### src/rtl/usb_cmd_pkg.sv
// Shared definitions for the USB command responder: opcodes, status codes,
// word field positions and the control FSM state encoding.
package usb_cmd_pkg;

  localparam logic [7:0] OP_WRITE = 8'h01;
  localparam logic [7:0] OP_READ  = 8'h02;
  localparam logic [7:0] OP_PING  = 8'h03;

  localparam logic [7:0] ST_OK      = 8'h00;
  localparam logic [7:0] ST_BADOP   = 8'h01;
  localparam logic [7:0] ST_TIMEOUT = 8'h02;
  localparam logic [7:0] ST_BADTAG  = 8'h03;

  localparam int RSV_MSB = 39;
  localparam int RSV_LSB = 36;
  localparam int TAG_MSB = 35;
  localparam int TAG_LSB = 32;
  localparam int PAY_MSB = 31;
  localparam int PAY_LSB = 0;

  typedef enum logic [3:0] {
    S_IDLE,
    S_HDR_RD,
    S_DECODE,
    S_WR_RD,
    S_WR_EXEC,
    S_RD_REQ,
    S_RD_WAIT,
    S_RD_PUSH,
    S_ACK
  } state_t;

  // Header payload layout: opcode, start address, word count.
  typedef struct packed {
    logic [7:0]  op;
    logic [15:0] addr;
    logic [7:0]  cnt;
  } hdr_t;

  function automatic logic [7:0] sat8(input logic [8:0] v);
    return v[8] ? 8'hFF : v[7:0];
  endfunction

endpackage

### src/rtl/usb_cmd_tx_pack.sv
// Builds the 40-bit TX word from tag and payload, and freezes it while the
// TX FIFO back-pressures so the word cannot change before it is accepted.
module usb_cmd_tx_pack
  import usb_cmd_pkg::*;
(
  input  logic        clk,
  input  logic        rst,
  input  logic        tx_req,
  input  logic [3:0]  tag,
  input  logic [31:0] payload,
  input  logic        tx_full,
  output logic [39:0] tx_data,
  output logic        tx_we
);

  logic [39:0] word_now;
  logic [39:0] word_q;
  logic        held_q;

  assign word_now = {4'h0, tag, payload};
  assign tx_we    = tx_req & ~tx_full;
  assign tx_data  = held_q ? word_q : (tx_req ? word_now : '0);

  // First stalled cycle captures the word; it is replayed until accepted.
  always_ff @(posedge clk) begin
    if (rst) begin
      held_q <= 1'b0;
      word_q <= '0;
    end else if (!tx_req || tx_we) begin
      held_q <= 1'b0;
    end else if (!held_q) begin
      held_q <= 1'b1;
      word_q <= word_now;
    end
  end

endmodule

### src/rtl/usb_cmd_responder.sv
// Consumes host command frames from the RX FIFO, executes them on the
// internal register bus and returns read data plus an ack word on the TX FIFO.
module usb_cmd_responder
  import usb_cmd_pkg::*;
#(
  parameter int         RD_TIMEOUT = 64,
  parameter logic [7:0] ACK_MARK   = 8'hA5
) (
  input  logic        CLK,
  input  logic        RST,
  input  logic [3:0]  Communication_Number,
  input  logic [39:0] RX_FIFO_Data,
  input  logic        RX_FIFO_EMPTY,
  output logic        RX_FIFO_RE,
  output logic [39:0] TX_FIFO_Data,
  output logic        TX_FIFO_WE,
  input  logic        TX_FULL,
  output logic [15:0] REG_ADDR,
  output logic [31:0] REG_WDATA,
  output logic        REG_WE,
  output logic        REG_RE,
  input  logic [31:0] REG_RDATA,
  input  logic        REG_RVALID,
  output logic        BUSY
);

  localparam int             WCW       = (RD_TIMEOUT > 2) ? $clog2(RD_TIMEOUT) : 1;
  localparam logic [WCW-1:0] WAIT_LAST = WCW'(RD_TIMEOUT - 1);

  state_t         state_q, state_d;
  hdr_t           hdr_in;
  logic [3:0]     tag_in;
  logic           tag_ok_in;
  logic [7:0]     dec_status;
  logic [7:0]     op_q, n_q, st_q;
  logic [15:0]    base_q;
  logic           tag_ok_q;
  logic [8:0]     cnt_q, cnt_inc;
  logic           last_item;
  logic [WCW-1:0] wcnt_q;
  logic [31:0]    rdata_q;
  logic [15:0]    reg_addr_q;
  logic [31:0]    reg_wdata_q;
  logic           reg_we_q, reg_re_q;
  logic           tx_req, tx_we;
  logic [31:0]    tx_payload, ack_payload;
  logic           unused_rsvd;

  assign hdr_in      = hdr_t'(RX_FIFO_Data[PAY_MSB:PAY_LSB]);
  assign tag_in      = RX_FIFO_Data[TAG_MSB:TAG_LSB];
  assign unused_rsvd = ^RX_FIFO_Data[RSV_MSB:RSV_LSB];
  assign tag_ok_in   = (tag_in == Communication_Number);
  assign cnt_inc     = cnt_q + 9'd1;
  assign last_item   = (cnt_inc == {1'b0, n_q});
  assign ack_payload = {op_q, st_q, sat8(cnt_q), ACK_MARK};

  assign BUSY       = (state_q != S_IDLE);
  assign REG_ADDR   = reg_addr_q;
  assign REG_WDATA  = reg_wdata_q;
  assign REG_WE     = reg_we_q;
  assign REG_RE     = reg_re_q;
  assign TX_FIFO_WE = tx_we;

  // Tag is judged before opcode, so a foreign frame never reports BADOP.
  always_comb begin
    dec_status = ST_BADOP;
    if (!tag_ok_in)
      dec_status = ST_BADTAG;
    else if (hdr_in.op == OP_WRITE || hdr_in.op == OP_READ || hdr_in.op == OP_PING)
      dec_status = ST_OK;
  end

  always_comb begin
    state_d    = state_q;
    RX_FIFO_RE = 1'b0;
    tx_req     = 1'b0;
    tx_payload = rdata_q;
    case (state_q)
      S_IDLE:    if (!RX_FIFO_EMPTY) state_d = S_HDR_RD;
      S_HDR_RD: begin
        if (!RX_FIFO_EMPTY) begin
          RX_FIFO_RE = 1'b1;
          state_d    = S_DECODE;
        end
      end
      S_DECODE: begin
        // A mistagged WRITE still drains its data words.
        if (hdr_in.op == OP_WRITE && dec_status != ST_BADOP && hdr_in.cnt != 8'd0)
          state_d = S_WR_RD;
        else if (hdr_in.op == OP_READ && dec_status == ST_OK && hdr_in.cnt != 8'd0)
          state_d = S_RD_REQ;
        else
          state_d = S_ACK;
      end
      S_WR_RD: begin
        if (!RX_FIFO_EMPTY) begin
          RX_FIFO_RE = 1'b1;
          state_d    = S_WR_EXEC;
        end
      end
      S_WR_EXEC: state_d = last_item ? S_ACK : S_WR_RD;
      S_RD_REQ:  state_d = S_RD_WAIT;
      S_RD_WAIT: begin
        if (REG_RVALID)
          state_d = S_RD_PUSH;
        else if (wcnt_q == WAIT_LAST)
          state_d = S_ACK;
      end
      S_RD_PUSH: begin
        tx_req = 1'b1;
        if (tx_we) state_d = last_item ? S_ACK : S_RD_REQ;
      end
      S_ACK: begin
        tx_req     = 1'b1;
        tx_payload = ack_payload;
        if (tx_we) state_d = S_IDLE;
      end
      default:   state_d = S_IDLE;
    endcase
  end

  // Register-bus strobes are registered, so they appear one cycle after the
  // state that issues them; the read wait counter starts at the REG_RE cycle.
  always_ff @(posedge CLK) begin
    if (RST) begin
      state_q     <= S_IDLE;
      op_q        <= '0;
      n_q         <= '0;
      st_q        <= '0;
      base_q      <= '0;
      tag_ok_q    <= 1'b0;
      cnt_q       <= '0;
      wcnt_q      <= '0;
      rdata_q     <= '0;
      reg_addr_q  <= '0;
      reg_wdata_q <= '0;
      reg_we_q    <= 1'b0;
      reg_re_q    <= 1'b0;
    end else begin
      state_q  <= state_d;
      reg_we_q <= 1'b0;
      reg_re_q <= 1'b0;
      case (state_q)
        S_DECODE: begin
          op_q     <= hdr_in.op;
          base_q   <= hdr_in.addr;
          n_q      <= hdr_in.cnt;
          tag_ok_q <= tag_ok_in;
          st_q     <= dec_status;
          cnt_q    <= '0;
        end
        S_WR_EXEC: begin
          if (tag_ok_q) begin
            reg_we_q    <= 1'b1;
            reg_addr_q  <= base_q + {8'h00, cnt_q[7:0]};
            reg_wdata_q <= RX_FIFO_Data[PAY_MSB:PAY_LSB];
          end
          cnt_q <= cnt_inc;
        end
        S_RD_REQ: begin
          reg_re_q   <= 1'b1;
          reg_addr_q <= base_q + {8'h00, cnt_q[7:0]};
          wcnt_q     <= '0;
        end
        S_RD_WAIT: begin
          if (REG_RVALID)
            rdata_q <= REG_RDATA;
          else if (wcnt_q == WAIT_LAST)
            st_q <= ST_TIMEOUT;
          else
            wcnt_q <= wcnt_q + 1'b1;
        end
        S_RD_PUSH: if (tx_we) cnt_q <= cnt_inc;
        default: ;
      endcase
    end
  end

  usb_cmd_tx_pack u_tx_pack (
    .clk     (CLK),
    .rst     (RST),
    .tx_req  (tx_req),
    .tag     (Communication_Number),
    .payload (tx_payload),
    .tx_full (TX_FULL),
    .tx_data (TX_FIFO_Data),
    .tx_we   (tx_we)
  );

endmodule

### config.mk
export PLATFORM = asap7
export DESIGN_NAME = usb_cmd_responder
export DESIGN_NICKNAME = d
export VERILOG_FILES = /design/src/rtl/usb_cmd_pkg.sv /design/src/rtl/usb_cmd_tx_pack.sv /design/src/rtl/usb_cmd_responder.sv
export SDC_FILE = /design/constraint.sdc
export NUM_CORES = 1
export LEC_CHECK = 0
export ABC_AREA = 1
export BUFFER_PORTS_ARGS = -buffer_cell BUFx2_ASAP7_75t_R
export CAP_MARGIN = 20
export CORE_MARGIN = 1.5
export CORE_UTILIZATION = 28
export CORNER = BC
export DETAILED_ROUTE_END_ITERATION = 7
export SKIP_CTS_REPAIR_TIMING = 1
export SYNTH_ARGS = -nofsm -noshare
export SYNTH_HDL_FRONTEND = slang
export SYNTH_HIERARCHICAL = 1
export SYNTH_MINIMUM_KEEP_SIZE = 0
export SYNTH_SLANG_ARGS = --single-unit
### constraint.sdc
# times in ps, capacitances in fF
create_clock -name CLK -period 230 [get_ports CLK]
set_input_delay 46 -clock CLK [delete_from_list [all_inputs] [get_ports CLK]]
set_output_delay 46 -clock CLK [all_outputs]
set_load 0.5 [all_outputs]
-- Yosys cells after proc, flatten, opt, wreduce, memory -nomap -nowiden
Index checks and enable logic that the tools add are counted.
- register bits: 179
- add/subtract/negate cells: 3
- equality and inequality tests: 25
- muxes and demuxes: 34
- bitwise operators: 5
- reduce and logical (&&, ||, !) cells: 27
- operators by type and width (operator ; number):
    2-to-1 mux 4 bit ; 11
    2-to-1 mux 40 bit ; 1
    2-to-1 mux 36 bit ; 1
    case mux 4 bit (9 select lines) ; 1
    2-to-1 mux 32 bit ; 1
    case mux 16 bit (2 select lines) ; 1
    case mux 9 bit (3 select lines) ; 1
    2-to-1 mux 8 bit ; 3
    adder 16 x 8 -> 16 bit ; 1
    equality test 4 x 3 -> 1 bit, second input constant ; 4
    equality test 8 x 2 -> 1 bit, second input constant ; 2
    2-to-1 mux 16 bit ; 1
    case mux 8 bit (2 select lines) ; 1
    inequality test 2 bit, second input constant ; 7
    2-to-1 mux 6 bit ; 2
    case mux 6 bit (2 select lines) ; 1
    AND reduction 2 bit ; 5
    adder 9 x 1 -> 9 bit, second input constant ; 1
    equality test 9 x 8 -> 1 bit ; 1
    2-to-1 mux 9 bit ; 1
    equality test 4 x 2 -> 1 bit, second input constant ; 2
    equality test 8 x 1 -> 1 bit, second input constant ; 1
    logical NOT 8 bit ; 1
    inequality test 8 x 1 -> 1 bit, second input constant ; 1
    22 further kinds ; 42

-- Longest topological paths before layout
- word-level depth: 11
- mapped depth: 12
- gate-level depth less buffers: 11

-- Modules after synthesis
The synthesis kept the hierarchy.
- by module, submodules not included (module ; times used ; cells each ; area an instance (µm²) ; sequential area each (µm²)):
    usb_cmd_responder ; 1 ; 798 ; 100.762 ; 39.658
    usb_cmd_tx_pack ; 1 ; 246 ; 34.088 ; 10.789

-- Least setup slack after synthesis
Ideal clock, no wire load.
- path type: register to register
- start: reg state_q[0]
- end: reg state_q[3]
- library setup time: 14.9 ps
- arrival: 255.0 ps
- data required time: 215.1 ps
- slack: -39.9 ps
- cell stages (with the launch flop): 12
- period minus slack after synthesis: 269.9 ps
- cell sequence: DFFHQNx1 -> AND2x2 -> AND3x1 -> BUFx2 -> AO21x1 -> INVx1 -> NOR2x1 -> INVx1 -> OA21x2 -> NOR2x1 -> OA211x2 -> AOI21x1
- cells in the longest elaborated chain, start to end: 6
- ends and longest elaborated chain (item ; RTL line ; source):
    from (decl) ; usb_cmd_responder.sv:30 ; state_t state_q, state_d;
    from (signal assigned) ; usb_cmd_responder.sv:140 ; state_q <= state_d;
    equality test 4 bit / equality test 4 x 3 -> 1 bit (equally long branches) ; usb_cmd_responder.sv:78 ; case (state_q)
    OR reduction 2 bit (no line) * ; - ;
    2-to-1 mux 1 bit * ; usb_cmd_responder.sv:78 ;
    net tx_req ; usb_cmd_responder.sv:45 ; logic tx_req, tx_we;
    AND 1 bit * ; usb_cmd_tx_pack.sv:21 ; assign tx_we = tx_req & ~tx_full;
    net TX_FIFO_WE ; usb_cmd_responder.sv:16 ; output logic TX_FIFO_WE,
    inequality test 2 x 1 -> 1 bit (no line) ; - ;
    AND reduction 6 bit (no line) * ; - ;
Mark *: on every way through the listed nets, which the timed path passes. The rest lies on a longest branch.
A chain may end at the register's enable or synchronous reset.

-- Worst setup path in the final report
- start: reg state_q[1]
- end: out TX_FIFO_Data[9]
- RTL lines (item ; RTL line ; source):
    equality test 4 bit ; usb_cmd_responder.sv:78 ;
    2-to-1 mux 32 bit ; usb_cmd_responder.sv:78 ;
    net tx_payload[9] ; usb_cmd_responder.sv:46 ; logic [31:0] tx_payload, ack_payload;
    2-to-1 mux 36 bit ; usb_cmd_tx_pack.sv:22 ; assign tx_data = held_q ? word_q : (tx_req ? word_now : '0);
    2-to-1 mux 40 bit ; usb_cmd_tx_pack.sv:22 ;
    to (decl) ; usb_cmd_responder.sv:15 ; output logic [39:0] TX_FIFO_Data,
The timed path passes the listed nets, and every way through them passes these cells.

==> implementation parameters <==
Parameter                              Value

GRT
  M4 track demand over resource ... 2.53%
  Global-route wire length before repair ... 4770 µm
  Global-route congestion overflow total ... 0
  M2 demand-to-capacity share in global routing ... 14.5%
  Via count of the first global-routing pass ... 8819
  Busiest layer in global routing ... M2
  Maximum number of pins on one net before global-route repair ... 33
  Overall global routing resource usage ... 6.14%
  M3 usage in global routing ... 11.0%

Die
  Core box area ... 474 µm²
  Vertical die dimension ... 24.9 µm
  Effective utilization at floorplan ... 28.5%
  Die Outline Area ... 622 µm²
  Die X-Extent ... 24.9 µm
  I/O pin total ... 174
  Row cnt ... 80

Cells and area
  Post-Route Utilization ... 35.3%
  Post-route standard cell area excluding fillers ... 167 µm²
  Fraction of layout instances using a drive strength above 1 ... 50.2%
  Number of nets in the layout ... 1362
  Area growth, synth to finish ... 23.8%
  Antenna Diode Count ... 0

Placed design
  Placement-stage cell area ... 152 µm²
  Count of input and output buffers ... 165
  HPWL after DPL ... 2340 µm
  Worst slack after detailed placement ... -2.52 ps
  Last weighted congestion value of the routability-driven placer ... 0.525

Clock network
  CTS clock-pin slew for the worst setup and hold paths ... 11 ps
  Latest clock arrival within the worst-skew pair ... 65 ps
  Number of sinks driven by the clock tree ... 173
  Master cell of the clock root buffer ... BUFx8_ASAP7_75t_R
  Clock tree from TritonCTS ... done
  Maximum clock insertion buffer count ... 2
  Deepest level of the CTS H-tree ... 4
  Clock buffer count from CTS ... 17

Worst setup path
  Critical path required time ... 184 ps
  Worst endpoint data arrival time ... 237 ps
  CP Cell Sequence ... AND2x2 -> AND3x4 -> BUFx10 -> OA21x2 -> AO21x1 -> AO22x2 -> BUFx2
  Kind of start point of the critical path ... flip-flop
  Worst flop-to-flop path startpoint ... state_q[1]
  End of the worst register-to-register path ... cnt_q[4]
  Worst setup EP type ... output port
  CP peak stage delay ... 37 ps
  Crit. Startpoint ... state_q[1]
  Worst reg2reg path depth ... 12
  Crit path max fanout ... 22
  Type of the worst setup path ... reg -> out
  Critical Path Slowest Stage Cell ... DFFHQNx1_ASAP7_75t_R
  Internal reg-to-reg setup slack ... -11 ps

Logic synthesis
  Count of state elements after synthesis ... 173
  Cells after Synth ... 1044
  Post-synth top area share ... 37.4%
  Library cell occupying the most area in the post-synthesis netlist ... DFFHQNx1_ASAP7_75t_R
  Count of cell types in the netlist ... 38
  Cell area after synthesis ... 135 µm²
  Sequential area share after synthesis ... 37.4%
  Mean instance size in the synthesized netlist ... 0.129 µm²
  Number of warning messages in the yosys log ... 33
  Cells taking the most area after synthesis ... DFFHQNx1_ASAP7_75t_R (37%), OA21x2_ASAP7_75t_R (9.5%), NOR2x2_ASAP7_75t_R (6.7%)

Drt
  Number of vias in the routed layout ... 9510
  Number of routed nets with antenna violations ... 0
  Post-route M2 wirelength ... 1390 µm
  Total M3 wirelength after detailed routing ... 1410 µm
  Per-cell routed wire length ... 2.18 µm
  Routed wire length ... 3160 µm
  First-iteration detailed-routing DRC count ... 188
  DRC ... 0
  Number of iterations in the first detailed-routing pass ... 3
  Via density per instance ... 6.55
  Routed M4 length ... 228 µm

STA
  Minimum clock period ... 283 ps
  Tightest slew margin relative to the limit ... 74.7%
  Count of pins over their slew limit ... 0
  Worst Skew ... 9.00 ps
  Pin slew with the least headroom to its limit ... 81.1 ps
  Post-route fraction of the period consumed by the critical path ... 123%
  Final critical-path setup slack ... -52.9 ps
  Final hold vios ... 0
  Highest Clock Rate ... 3530 MHz
  RSZ-0062 raised after global routing ... yes
  Final setup violation count ... 54

Run status
  Failing checks ... negative setup slack
  Status ... complete, but fails checks

Hold path
  End point of the most critical hold path ... base_q[4]
  Worst Hold Launch ... RX_FIFO_Data[12]
  Depth of the worst hold-timing path ... 3
  Class of the worst hold path ... in -> reg

Power
  Pleak ... 115 nW
  Worst supply voltage drop on vdd ... 0.0112 V
  Power density normalized to cell area ... 28000 nW/µm²

Job
  Reported max-cap violation count ... 0
routing by layer:
layer  up-vias  share of wire [%]
M2        5140                 44
M3         412                 45
M6           0                  0
M7           -                  0
M1        3850                  -
M4         108                7.2
M5           0                4.0
area by class of cell:
class                      count  area [µm²]
multi-input combinational    639        72.5
timing repair buffer         274        22.6
tap                          160        4.67
fill                        2179         307
sequential                   173        50.4
clock buffer                  23        7.20
tie                            4       0.175
inverter                     170        7.61
clock inverter                 9        1.78
worst max-delay path: cells and delay by family, from the launching register on:
family                 cells  cell delay, ps
AO/OA/AOI/OAI              3              59
buffers and inverters      2              35
flip-flops                 1              37
AND/OR/NAND/NOR            2              40
cells in the final DEF (no fill, tap or decap), types with 3 or more instances in the layout:
cell type / count
OR4x1_ASAP7_75t_R: 5
AO22x1_ASAP7_75t_R: 19
BUFx6f_ASAP7_75t_R: 20
OR2x2_ASAP7_75t_R: 4
BUFx16f_ASAP7_75t_R: 16
INVx1_ASAP7_75t_R: 161
BUFx3_ASAP7_75t_R: 55
NOR2x1_ASAP7_75t_R: 59
OA211x2_ASAP7_75t_R: 45
BUFx24_ASAP7_75t_R: 3
NOR2x2_ASAP7_75t_R: 65
AO21x2_ASAP7_75t_R: 4
INVx2_ASAP7_75t_R: 6
XOR2x2_ASAP7_75t_R: 22
NAND2x1_ASAP7_75t_R: 69
AO22x2_ASAP7_75t_R: 20
NOR3x1_ASAP7_75t_R: 5
OA21x2_ASAP7_75t_R: 126
CKINVDCx5p33_ASAP7_75t_R: 3
NAND2x2_ASAP7_75t_R: 4
AND2x2_ASAP7_75t_R: 26
AND3x1_ASAP7_75t_R: 11
AND2x4_ASAP7_75t_R: 3
INVx3_ASAP7_75t_R: 5
AO32x1_ASAP7_75t_R: 4
NAND3x1_ASAP7_75t_R: 8
OAI21x1_ASAP7_75t_R: 48
TIELOx1_ASAP7_75t_R: 4
DFFHQNx1_ASAP7_75t_R: 173
AO21x1_ASAP7_75t_R: 34
BUFx2_ASAP7_75t_R: 196
XNOR2x2_ASAP7_75t_R: 5
AOI21x1_ASAP7_75t_R: 39
how the worst max path moves through the flow:
stage,endpoint,cells after the start,slack [ps]
after floorplan,REG_ADDR[15],11,-11
after global placement,REG_ADDR[13],10,-3
after detailed placement,REG_ADDR[13],10,-3
after CTS,TX_FIFO_Data[18],7,-63
after global routing,TX_FIFO_Data[23],7,-63
final,TX_FIFO_Data[9],7,-53
cell families (layout without fill, tap and decap cells):
family	after synthesis	after routing	share of synthesized area, %
compound gates	340	341	27.8
simple gates	265	266	21.2
buf+inv	233	476	9.70
flops	173	173	37.4
xor+xnor	28	28	3.34
fa+ha+maj	4	4	0.497
other cells	1	4	0.0324
through the flow:
| stage | TNS [ps] | cells | power, mW | hold slack (ps) |
|---|---|---|---|---|
| finish | -1958 | 1452 | 4.67 | 2.32 |
| global route | -2502 | 1452 | 4.82 | 0.0230 |
| CTS | -2143 | 1396 | 4.61 | -6.58 |
| detailed placement | -11.7 | 1364 | 3.13 | 38.9 |
| global placement | -7.28 | 1364 | 3.12 | 38.5 |
| floorplan | -340 | 1047 | 2.87 | 36.5 |
report_power, final:
group          total, mW  internal [mW]  switching [mW]  leakage, nW
clock network       1.49          0.939           0.549         8.04
registers           1.61           1.49           0.114         28.5
logic               1.58          0.756           0.822         78.9
total               4.67           3.19            1.48          115
cells in the mapped netlist, drive strengths merged:
library cell	count
OA211	45
AO21	37
DFFHQN	173
BUF	63
OR2	4
AND3	14
AOI221	1
FA	2
XOR2	23
AOI21	39
OA21	126
MAJ	2
AO22	39
OAI21	48
NAND3	10
OR5	1
TIELO	1
AO32	4
AOI211	1
AND2	29
NOR3	6
NOR2	123
INV	170
NAND2	73
XNOR2	5
OR4	5
registers in the layout (all words and copies together) (netlist names):
register	cells
REG_WE	1
st_q	2
base_q	16
u_tx_pack/held_q	1
state_q	4
REG_WDATA	32
REG_RE	1
REG_ADDR	16
tag_ok_q	1
u_tx_pack/word_q	36
cnt_q	9
op_q	8
wcnt_q	6
n_q	8
rdata_q	32
Power figures use the tool's default switching activity.
